<file path="src/rtl/uart_rx_core_pkg.sv">
// Shared types for the UART receiver: FSM state encoding and default frame width.
package uart_rx_core_pkg;

  localparam int DEFAULT_WIDTH = 8;

  typedef enum logic [2:0] {
    IDLE,
    START,
    DATA,
    PARITY,
    STOP
  } rx_state_e;

endpackage

</file>
<file path="src/rtl/uart_rx_core_sampler.sv">
// Three-point majority sampler: captures RX_IN around mid-bit and votes the bit value.
module rx_data_sampler (
  input  logic       CLK,
  input  logic       RST,
  input  logic       RX_IN,
  input  logic [4:0] Prescale,
  input  logic [4:0] edge_cnt,
  output logic       sampled_bit
);

  logic [4:0] half;
  logic [2:0] samples;

  assign half = Prescale >> 1;

  // NOTE: sequential state uses non-blocking assignments so every flop sees pre-edge values.
  always_ff @(posedge CLK or negedge RST) begin
    if (!RST) begin
      samples <= '0;
    end else begin
      if (edge_cnt == half - 5'd1) samples[0] <= RX_IN;
      if (edge_cnt == half)        samples[1] <= RX_IN;
      if (edge_cnt == half + 5'd1) samples[2] <= RX_IN;
    end
  end

  assign sampled_bit = (samples[0] & samples[1]) |
                       (samples[0] & samples[2]) |
                       (samples[1] & samples[2]);

endmodule

</file>
<file path="src/rtl/uart_rx_core.sv">
// UART receiver: start/data/parity/stop deframing with a one-cycle Data_Valid strobe.
// Define UART_RX_ERR_FLAGS_EN to add PAR_ERR/STP_ERR pulse outputs.
module uart_rx_core
  import uart_rx_core_pkg::*;
#(
  parameter int WIDTH = DEFAULT_WIDTH
) (
  input  logic             CLK,
  input  logic             RST,
  input  logic             RX_IN,
  input  logic             PAR_EN,
  input  logic             PAR_TYP,
  input  logic [4:0]       Prescale,
  output logic             Data_Valid,
  output logic [WIDTH-1:0] P_DATA
`ifdef UART_RX_ERR_FLAGS_EN
  ,
  output logic             PAR_ERR,
  output logic             STP_ERR
`endif
);

  localparam int CW = $clog2(WIDTH);

  rx_state_e        state, state_nxt;
  logic [4:0]       edge_cnt;
  logic [4:0]       half;
  logic [CW-1:0]    bit_cnt;
  logic [WIDTH-1:0] shift_reg;
  logic             par_err, stp_err, stp_bad;
  logic             sampled_bit, vote_pt, last_edge, last_bit, glitch, frame_end;

  rx_data_sampler u_sampler (
    .CLK         (CLK),
    .RST         (RST),
    .RX_IN       (RX_IN),
    .Prescale    (Prescale),
    .edge_cnt    (edge_cnt),
    .sampled_bit (sampled_bit)
  );

  assign half      = Prescale >> 1;
  assign vote_pt   = (edge_cnt == half + 5'd2);
  assign last_edge = (edge_cnt == Prescale - 5'd1);
  assign last_bit  = (bit_cnt == CW'(WIDTH - 1));
  assign glitch    = (state == START) && vote_pt && sampled_bit;
  assign frame_end = (state == STOP) && last_edge;
  // At Prescale=6 the vote point is the last edge, so the stop check must see the live vote.
  assign stp_bad   = stp_err | (vote_pt & ~sampled_bit);

  always_ff @(posedge CLK or negedge RST) begin
    if (!RST) state <= IDLE;
    else      state <= state_nxt;
  end

  // NOTE: default assignment first so no path through the case leaves state_nxt unassigned (no latch).
  always_comb begin
    state_nxt = state;
    unique case (state)
      IDLE:    if (!RX_IN) state_nxt = START;
      START:   if (glitch) state_nxt = IDLE;
               else if (last_edge) state_nxt = DATA;
      DATA:    if (last_edge && last_bit) state_nxt = PAR_EN ? PARITY : STOP;
      PARITY:  if (last_edge) state_nxt = STOP;
      STOP:    if (last_edge) state_nxt = IDLE;
      default: state_nxt = IDLE;
    endcase
  end

  always_ff @(posedge CLK or negedge RST) begin
    if (!RST) begin
      edge_cnt   <= '0;
      bit_cnt    <= '0;
      shift_reg  <= '0;
      par_err    <= 1'b0;
      stp_err    <= 1'b0;
      P_DATA     <= '0;
      Data_Valid <= 1'b0;
    end else begin
      Data_Valid <= 1'b0;
      if (state == IDLE || last_edge || glitch) edge_cnt <= '0;
      else                                      edge_cnt <= edge_cnt + 5'd1;

      unique case (state)
        IDLE: begin
          bit_cnt <= '0;
          par_err <= 1'b0;
          stp_err <= 1'b0;
        end
        DATA: begin
          if (vote_pt)   shift_reg <= {sampled_bit, shift_reg[WIDTH-1:1]};
          if (last_edge) bit_cnt   <= last_bit ? '0 : bit_cnt + CW'(1);
        end
        PARITY: begin
          if (vote_pt) par_err <= sampled_bit != (^shift_reg ^ PAR_TYP);
        end
        STOP: begin
          if (vote_pt) stp_err <= ~sampled_bit;
          if (last_edge && !par_err && !stp_bad) begin
            P_DATA     <= shift_reg;
            Data_Valid <= 1'b1;
          end
        end
        default: ;
      endcase
    end
  end

`ifdef UART_RX_ERR_FLAGS_EN
  always_ff @(posedge CLK or negedge RST) begin
    if (!RST) begin
      PAR_ERR <= 1'b0;
      STP_ERR <= 1'b0;
    end else begin
      PAR_ERR <= frame_end & par_err;
      STP_ERR <= frame_end & stp_bad;
    end
  end
`else
  logic unused_frame_end;
  assign unused_frame_end = frame_end;
`endif

endmodule

</file>
<file path="config.mk">
export PLATFORM = ihp-sg13g2
export DESIGN_NAME = uart_rx_core
export DESIGN_NICKNAME = d
export VERILOG_FILES = /design/src/rtl/uart_rx_core_pkg.sv /design/src/rtl/uart_rx_core_sampler.sv /design/src/rtl/uart_rx_core.sv
export SDC_FILE = /design/constraint.sdc
export NUM_CORES = 1
export LEC_CHECK = 0
export BUFFER_PORTS_ARGS = -buffer_cell sg13g2_buf_2
export CAP_MARGIN = 10
export CORE_AREA = 18 18 112 115
export DETAILED_ROUTE_END_ITERATION = 10
export DIE_AREA = 0 0 130 133
export HOLD_SLACK_MARGIN = 0.05
export PLACE_DENSITY = 0.73
export SYNTH_ARGS = -nofsm -noshare
export SYNTH_HDL_FRONTEND = slang
export SYNTH_SLANG_ARGS = --single-unit
</file>
<file path="constraint.sdc">
create_clock -name CLK -period 2 [get_ports CLK]
set_clock_uncertainty 0.15 [all_clocks]
set_input_delay 0.1 -clock CLK [delete_from_list [all_inputs] [get_ports CLK]]
set_output_delay 0.1 -clock CLK [all_outputs]
set_load 0.03 [all_outputs]
</file>
==> results_dict.tcl, run 1 <==
set metrics [dict create \
    grt_pass1_wl_um 10500 \
    fp.dieW_um 130 \
    synth_compound_area_share_pct 11.4 \
    overflow 0 \
    critPathCaptureType "register" \
    fp.dieH_um 133 \
    n_fill_cell 528 \
    design_area_um2 4170 \
    postCtsSetupRepairBufs 0 \
    ys_seq_area_share_pct 41.8 \
    drv_fanout 0 \
    synth_top_area_cell "dfrbpq_1" \
    synth_common_cells "33 x dfrbpq_1, 20 x mux2_1, 18 x o21ai_1" \
    post-dp-hpwl_um 4820 \
    synth_comb_area_leader "simple AND/OR/NAND/NOR gates" \
    antenna_found_initial 0 \
    yosys.area_share.simple_pct 23.4 \
    die_area_um2 17300 \
    finalNetCount 279 \
    grt_pass1_vias 1798 \
    post-route-min-period_ns 1.72 \
    required_ns 1.95 \
    setup_tns_ns 0 \
    ys.warnings.count 1 \
    cap_violations 0 \
    coreArea_um2 8850 \
    taps 0 \
    synth-xor-area-share_pct 7.50 \
    critPathLaunch "edge_cnt[1]" \
    path_clk_slew_ns 0.04 \
    power_density_nw_per_um2 517 \
    drv_slew 0 \
    synth_flop_cell "dfrbpq_1" \
    grtUsageTotal_pct 5.37 \
    viasPerCell 6.32 \
    synthMostInstantiatedCell "dfrbpq_1" \
    drtPass1Iterations 4 \
    vdd_drop_max_uv 5810 \
    fmax_mhz 580 \
    power_leakage_nw 310 \
    place.port_buffers 18 \
    place.gp.congestion 0.480 \
    synth_seq_cells 33 \
    grt_max_degree 9 \
    totalWireLength_um 6270 \
    cts_tree "built" \
    postPlaceCellArea_um2 3950 \
    regArea_um2 1620 \
    slowest_delay_ns 0.27 \
    synth_mux_area_share_pct 9.38 \
    synth_top_area_share_pct 41.8 \
    start_kind "register" \
    fp-row-count 25 \
    syn_to_final_growth_pct 7.74 \
    drtIter0Drc 105 \
    setup_viol_count_final 0 \
    syn_area_per_cell_um2 16.7 \
    critPathMaxFanout 8 \
    antenna_cells 0 \
    min_path_type "register to register" \
    syn_inst 232 \
    hold_violations 0 \
    synth_cell_types 33 \
    htreeDepth 3 \
    synthTopCellsByArea "dfrbpq_1 42%, mux2_1 9.4%, xnor2_1 4.9%, o21ai_1 4.2%, nand3_1 3.3%" \
    worstMarginPinSlew_ns 0.358 \
    clockRootBuffer "buf_4" \
    hold_start "P_DATA[0]" \
    multiInputGateArea_um2 2000 \
    initial_core_util_pct 43.7 \
    layout-drive-gt1-share_pct 12.0 \
    min_period_over_period_pct 86.2 \
    clk_latency_ns 0.22 \
    syn_area_um2 3870 \
    outcome "completed" \
    synth_fp_nets 242 \
    via_count 1732 \
    rsz0062_at_grt "no" \
    cpMaxStageDelayCell "dfrbpq_1" \
    cp.arrival_ns 1.68 \
    r2r-start "edge_cnt[1]" \
    io_pins 19 \
    crit_chain "xor2_1 -> nand2b_2 -> a221oi_1 -> nand3_1 -> nor2_2 -> mux2_1" \
    cts_inserted_buffers 9 \
    ant_nets 0 \
    relSlewSlack_pct 85.7 \
    cts.sinks 33 \
    critical_path_class "register to register" \
    wl_per_cell_um 22.9 \
    ctsLongestPathBuffers 2 \
    route.detailed.drc 0 \
]
## kinds of logic (layout without fill, tap and decap cells)
group | count (synthesis) | count (layout)
AO/OA/AOI/OAI | 42 | 42
XOR/XNOR | 20 | 20
buffers and inverters | 21 | 63
flip-flops | 33 | 33
multiplexers | 20 | 20
AND/OR/NAND/NOR | 96 | 96
## worst paths after layout
path                                     end  slack, ns  depth (start not counted)
worst min register to register     P_DATA[0]       0.17                          1
worst max-delay path            shift_reg[2]       0.28                          6
worst min-delay path               P_DATA[0]       0.17                          1
max in group asynchronous          P_DATA[0]       0.88                          4
min in group asynchronous         bit_cnt[2]       0.34                          2
worst max register to register  shift_reg[2]       0.28                          6
## timing repair
item,in CTS,in global routing
resized for setup,0,0
hold buffers,3,0
hold endpoints to repair,9,0
## where the power goes
group	internal [W]	total [W]	switching (W)
combinational	0.000280	0.000653	0.000372
clock	0.000175	0.000334	0.000158
sequential	0.00107	0.00117	0.000100
## layer usage
| metal | share of wire, % | vias to the layer above | GRT usage (%) | routed length [um] |
|---|---|---|---|---|
| Metal1 | - | 922 | - | - |
| Metal2 | 52 | 782 | 13.9 | 3240 |
| Metal3 | 45 | 28 | 8.09 | 2840 |
| Metal4 | 3.0 | 0 | 0.417 | 189 |
| Metal5 | 0 | - | 0 | 0 |
## final cells by class
cell class                      count  share of cell area (%)
Timing Repair Buffer               37                    7.92
Multi-Input combinational cell    178                    47.9
Inverter                           10                    1.31
Clock buffer                        9                    3.13
Clock inverter                      7                   0.914
Sequential cell                    33                    38.8
## metrics by stage
step / utilization [%] / hold slack [ns] / power [W] / instances / worst slack [ns]
2_1_floorplan: - / 0.0470 / 0.00172 / 232 / 0.526
3_3_place_gp: 44.7 / 0.155 / 0.00180 / 255 / 0.344
3_5_place_dp: 44.7 / 0.152 / 0.00182 / 255 / 0.254
5_1_grt: 47.1 / 0.183 / 0.00229 / 274 / 0.126
6_report: 47.1 / 0.169 / 0.00216 / 274 / 0.276
4_1_cts: 47.1 / 0.168 / 0.00216 / 274 / 0.296
## layout by cell type (no fill, tap or decap), drive strengths merged, types with 8 or more instances in the layout
master	Yosys	layout
inv	10	17
o21ai	18	18
xnor2	13	13
nand3	14	14
dfrbpq	33	33
mux2	20	20
nand2	14	14
nor3	10	10
nand2b	8	8
nor2	12	12
buf	11	43
a21oi	10	10
## worst max-delay path, delay by kind of cell (launching register included)
kind             cells  cell delay (ns)
AND/OR/NAND/NOR      3             0.54
flip-flops           1             0.27
XOR/XNOR             1             0.27
multiplexers         1             0.21
AO/OA/AOI/OAI        1             0.16
Power figures use the tool's default switching activity.
==> inputs of run 2 (changes only) <==
- ABC_AREA: not set -> 1
- CORE_AREA: 18 18 112 115 -> 18 18 107 110
- DIE_AREA: 0 0 130 133 -> 0 0 125 128
==> results_dict.tcl, run 2 <==
set metrics [dict create \
    outcome "completed" \
    final_common_cell "nand2_1" \
    grt_max_degree 9 \
    ant_nets 0 \
    ff2ff_setup_slack_ns 0.38 \
    syn_area_per_cell_um2 14.4 \
    totalWireLength_um 5320 \
    synth_flop_cell "dfrbpq_1" \
    place.gp.congestion 0.447 \
    route.detailed.drc 0 \
    via_count 1608 \
    post-dp-hpwl_um 4080 \
    synth_common_cells "55 x nand2_1, 33 x dfrbpq_1, 30 x o21ai_1" \
    power_leakage_nw 273 \
    required_ns 1.93 \
    fmax_mhz 619 \
    fp-row-count 24 \
    cp.arrival_ns 1.55 \
    syn_area_um2 3430 \
    path_clk_slew_ns 0.04 \
    initial_core_util_pct 42.8 \
    fp.dieW_um 125 \
    post-place-ws_ns 0.345 \
    post-route-min-period_ns 1.62 \
    relSlewSlack_pct 88.3 \
    r2r-start "edge_cnt[1]" \
    place.port_buffers 18 \
    overflow 0 \
    clk_latency_ns 0.22 \
    drv_slew 0 \
    grtUsageTotal_pct 5.03 \
    placedCellCount 260 \
    htreeDepth 3 \
    cts_inserted_buffers 9 \
    ys.warnings.count 1 \
    ctsLongestPathBuffers 2 \
    rsz0062_at_grt "no" \
    ctsResizeCount 0 \
    fin_util_pct 47.3 \
    fp.dieH_um 128 \
    finalNetCount 284 \
    min_period_over_period_pct 80.8 \
    antenna_cells 0 \
    drv_fanout 0 \
    drtPass1Iterations 4 \
    synth_seq_cells 33 \
    drtIter0Drc 58 \
    reg2regPathDepth 9 \
    whs_path_depth 5 \
    final_cells 279 \
    worstSetupEndpoint "P_DATA[3]" \
    combPwrFrac_pct 24.5 \
    ys_seq_area_share_pct 47.1 \
    final_cell_mix "55 x nand2_1, 35 x inv_1, 33 x dfrbpq_1" \
    p_sw_share_pct 26.2 \
    power_density_nw_per_um2 506 \
    setup_tns_ns 0 \
    taps 0 \
    cts_tree "built" \
    layout-drive-gt1-share_pct 10.8 \
    synth_top_area_share_pct 47.1 \
    critPathLaunch "edge_cnt[1]" \
    critPathMaxFanout 8 \
    coreArea_um2 8010 \
    die_area_um2 16000 \
    wl_per_cell_um 19.1 \
    cts_hold_buf 3 \
    cap_violations 0 \
    n_fill_cell 509 \
    vdd_drop_max_uv 7040 \
    grt_pass1_wl_um 9090 \
    viasPerCell 5.76 \
    postCtsSetupRepairBufs 0 \
    worst_slack_ns 0.385 \
    worstMarginPinSlew_ns 0.293 \
    synthTopCellsByArea "dfrbpq_1 47%, nand2_1 12%, o21ai_1 7.9%, xnor2_1 7.6%, inv_1 4.4%" \
    setup_viol_count_final 0 \
    antenna_found_initial 0 \
    syn_inst 238 \
    synth_cell_types 22 \
    hold_violations 0 \
    cts.sinks 33 \
    p_int_w 0.00141 \
    grt_pass1_vias 1626 \
    clockRootBuffer "buf_4" \
    p_clk_share_pct 17.4 \
    io_pins 19 \
    critical_path_class "register to register" \
    start_kind "register" \
    synth_top_area_cell "dfrbpq_1" \
    p_seq_share_pct 58.1 \
    p_switching_w 0.000503 \
    syn_to_final_growth_pct 10.5 \
    min_path_type "input pin to register" \
    regToRegEndpoint "P_DATA[3]" \
    synth_fp_nets 248 \
    critPathCaptureType "register" \
    synthMostInstantiatedCell "nand2_1" \
]
## run 2: cell types whose count changed after synthesis, sizes merged, moves of 6 or more
| cell | previous run | this run |
|---|---|---|
| o21ai | 18 | 30 |
| nand2b | 8 | 1 |
| mux2 | 20 | 0 |
| nand2 | 14 | 56 |
| and2 | 6 | 0 |
| nor2 | 12 | 21 |
| inv | 10 | 29 |
| a221oi | 6 | 0 |
| buf | 11 | 5 |
| or2 | 6 | 0 |
## run 2: per-stage QoR
stage	hold WS [ns]	power (W)	instance area, um^2
final	0.113	0.00192	3790
after global routing	0.142	0.00204	3790
after detailed placement	0.131	0.00158	3570
after CTS	0.103	0.00193	3790
after global placement	0.129	0.00158	3570
after floorplan	0.0470	0.00148	3430
## run 2: logic make-up (layout without fill, tap and decap cells)
kind of cell / after synthesis / after routing / share of synthesized area, %
AOI/OAI and AO/OA: 41 / 41 / 11.0
xor gates and xnor gates: 23 / 23 / 9.73
and+or+nand+nor: 107 / 107 / 24.8
DFF: 33 / 33 / 47.1
buffers and inverters: 34 / 75 / 7.29
## run 2: worst min-delay path by stage
stage / startpoint / endpoint / slack [ns]
after global placement: P_DATA[7] / P_DATA[7] / 0.13
after global routing: Prescale[2] / u_sampler.samples[1] / 0.14
after CTS: Prescale[2] / u_sampler.samples[2] / 0.10
final: Prescale[2] / u_sampler.samples[2] / 0.11
after detailed placement: P_DATA[7] / P_DATA[7] / 0.13
after floorplan: RST / Data_Valid / 0.05
## run 2: area by class of cell
cell class	instances	area, um^2	area share (%)
Sequential cell	33	1620	42.6
Timing Repair Buffer	30	278	7.32
Inverter	29	163	4.31
Clock buffer	9	131	3.44
Multi-Input combinational cell	171	1570	41.3
Clock inverter	7	38.1	1.00
## run 2: layer usage
metal | track usage (%) | share of wire (%) | wire length [um]
Metal5 | 0 | 0 | 0
Metal2 | 13.0 | 55 | 2930
Metal3 | 7.82 | 43 | 2290
Metal4 | 0 | 1.9 | 101
## run 2: power by group through the flow
stage	Clock [W]	Sequential, W	Combinational [W]
6_report	0.000334	0.00111	0.000469
3_3_place_gp	0	0.00112	0.000456
2_1_floorplan	0	0.00110	0.000383
4_1_cts	0.000344	0.00112	0.000468
5_1_grt	0.000371	0.00113	0.000537
3_5_place_dp	0	0.00113	0.000458
## run 2: critical path, cell delays in order (launching register included)
cell and delay (ns):
dfrbpq_1 0.27, xnor2_1 0.16, nand2_1 0.07, nand2_1 0.04, nor2b_1 0.10, nand3_1 0.20, inv_4 0.09, nand2_2 0.12
buf_1 0.16, o21ai_1 0.11
==> inputs of run 3 (changes only) <==
- clock period: 2 -> 1.5 ns (I/O delays scaled with it)
==> results_dict.tcl, run 3 (same netlist as run 2, synthesis figures left out) <==
set metrics [dict create \
    initial_core_util_pct 42.8 \
    hold_violations 0 \
    via_count 1635 \
    ctsLongestPathBuffers 2 \
    ant_nets 0 \
    required_ns 1.44 \
    totalWireLength_um 5640 \
    syn_to_final_growth_pct 15.8 \
    design_area_um2 3980 \
    power.total_w 0.00261 \
    crit_chain "xor2_1 -> xnor2_1 -> nor2b_1 -> nand3_1 -> buf_2 -> inv_4 -> nand2_2 -> buf_2 -> o21ai_1" \
    outcome "completed" \
    drtIter0Drc 82 \
    critPathCaptureType "register" \
    grt_pass1_vias 1563 \
    cp.buffers_inverters 3 \
    final_common_cell "nand2_1" \
    layout-drive-gt1-share_pct 14.7 \
    wl_per_cell_um 18.9 \
    clockRootBuffer "buf_4" \
    cp_common_cell "buf_2" \
    drv_slew 0 \
    final_cell_mix "52 x nand2_1, 35 x inv_1, 31 x dfrbpq_1" \
    postPlaceCellArea_um2 3660 \
    critPathMaxFanout 7 \
    place.port_buffers 18 \
    cts_tree "built" \
    relSlewSlack_pct 90.3 \
    cts_inserted_buffers 9 \
    ff2ff_setup_slack_ns 0.11 \
    grt_pass1_wl_um 8940 \
    cp.arrival_ns 1.33 \
    cts.sinks 33 \
    cpMaxStageDelayCell "dfrbpq_2" \
    finalNetCount 304 \
    hold_ws_ns 0.0866 \
    crit_family "buffers and inverters" \
    htreeDepth 3 \
    viasPerCell 5.47 \
    fp.dieW_um 125 \
    slowest_delay_ns 0.22 \
    fmax_mhz 719 \
    overflow 0 \
    path_clk_slew_ns 0.04 \
    fp.dieH_um 128 \
    route.detailed.drc 0 \
    coreArea_um2 8010 \
    die_area_um2 16000 \
    power_density_nw_per_um2 657 \
    taps 0 \
    min_path_type "input pin to register" \
    vdd_drop_max_uv 9720 \
    setup_viol_count_final 0 \
    drv_fanout 0 \
    grt_max_degree 9 \
    grtUsageTotal_pct 5.04 \
    start_kind "register" \
    post-route-min-period_ns 1.39 \
    power_leakage_nw 266 \
    io_pins 19 \
    drtPass1Iterations 4 \
    cap_violations 0 \
    worstMarginPinSlew_ns 0.242 \
    antenna_cells 0 \
    place.gp.congestion 0.447 \
    post-dp-hpwl_um 4250 \
    min_period_over_period_pct 92.7 \
    antenna_found_initial 0 \
    clk_latency_ns 0.22 \
    fp-row-count 24 \
    critical_path_class "register to register" \
]
==> run 3: repair_timing <==
item | CTS | global route
resized for setup | 0 | 12
setup buffers | 0 | 9
hold endpoints to repair | 10 | 0
hold buffers | 3 | 0
setup endpoints to repair | 0 | 21
==> run 3: power by group <==
part | internal, W | switching, W | total (W)
Clock | 0.000233 | 0.000212 | 0.000446
Combinational | 0.000295 | 0.000397 | 0.000692
Sequential | 0.00140 | 0.0000760 | 0.00147
Total | 0.00193 | 0.000685 | 0.00261
==> run 3: metal layers <==
metal	up-vias	wire length, um	global-route usage [%]
Metal1	907	-	-
Metal2	692	3210	13.5
Metal3	36	2260	7.38
Metal4	0	175	0.122
Metal5	-	0	0
==> run 3: metrics by stage <==
step | utilization, % | setup WS, ns | std cells | TNS [ns]
floorplan | - | 0.133 | 238 | 0
global placement | 45.7 | 0.0677 | 271 | 0
detailed placement | 45.7 | 0.0249 | 271 | 0
CTS | 48.4 | 0.0316 | 290 | 0
global route | 49.6 | -0.0269 | 299 | -0.125
finish | 49.6 | 0.110 | 299 | 0
==> run 3: area by class of cell <==
type | instances | area, um^2
clock buffers | 9 | 131
clock inverters | 7 | 38.1
fillers | 486 | 4040
inverters | 29 | 163
multi-input cells | 171 | 1590
flip-flops and latches | 33 | 1620
repair buffers | 50 | 434
==> run 3: worst min-delay path: stages <==
cell     delay, ns
buf_2         0.08
nor2_1        0.06
nand3_1       0.04
o21ai_1       0.05
nand4_1       0.06
o21ai_1       0.06
==> run 3: final timing paths <==
path / from / to / cells after the start
worst max-delay path: edge_cnt[4] / P_DATA[5] / 9
worst min-delay path: Prescale[3] / u_sampler.samples[0] / 6
worst max register to register: edge_cnt[4] / P_DATA[5] / 9
worst min register to register: P_DATA[0] / P_DATA[0] / 2
max in group asynchronous: RST / shift_reg[3] / 3
min in group asynchronous: RST / Data_Valid / 2
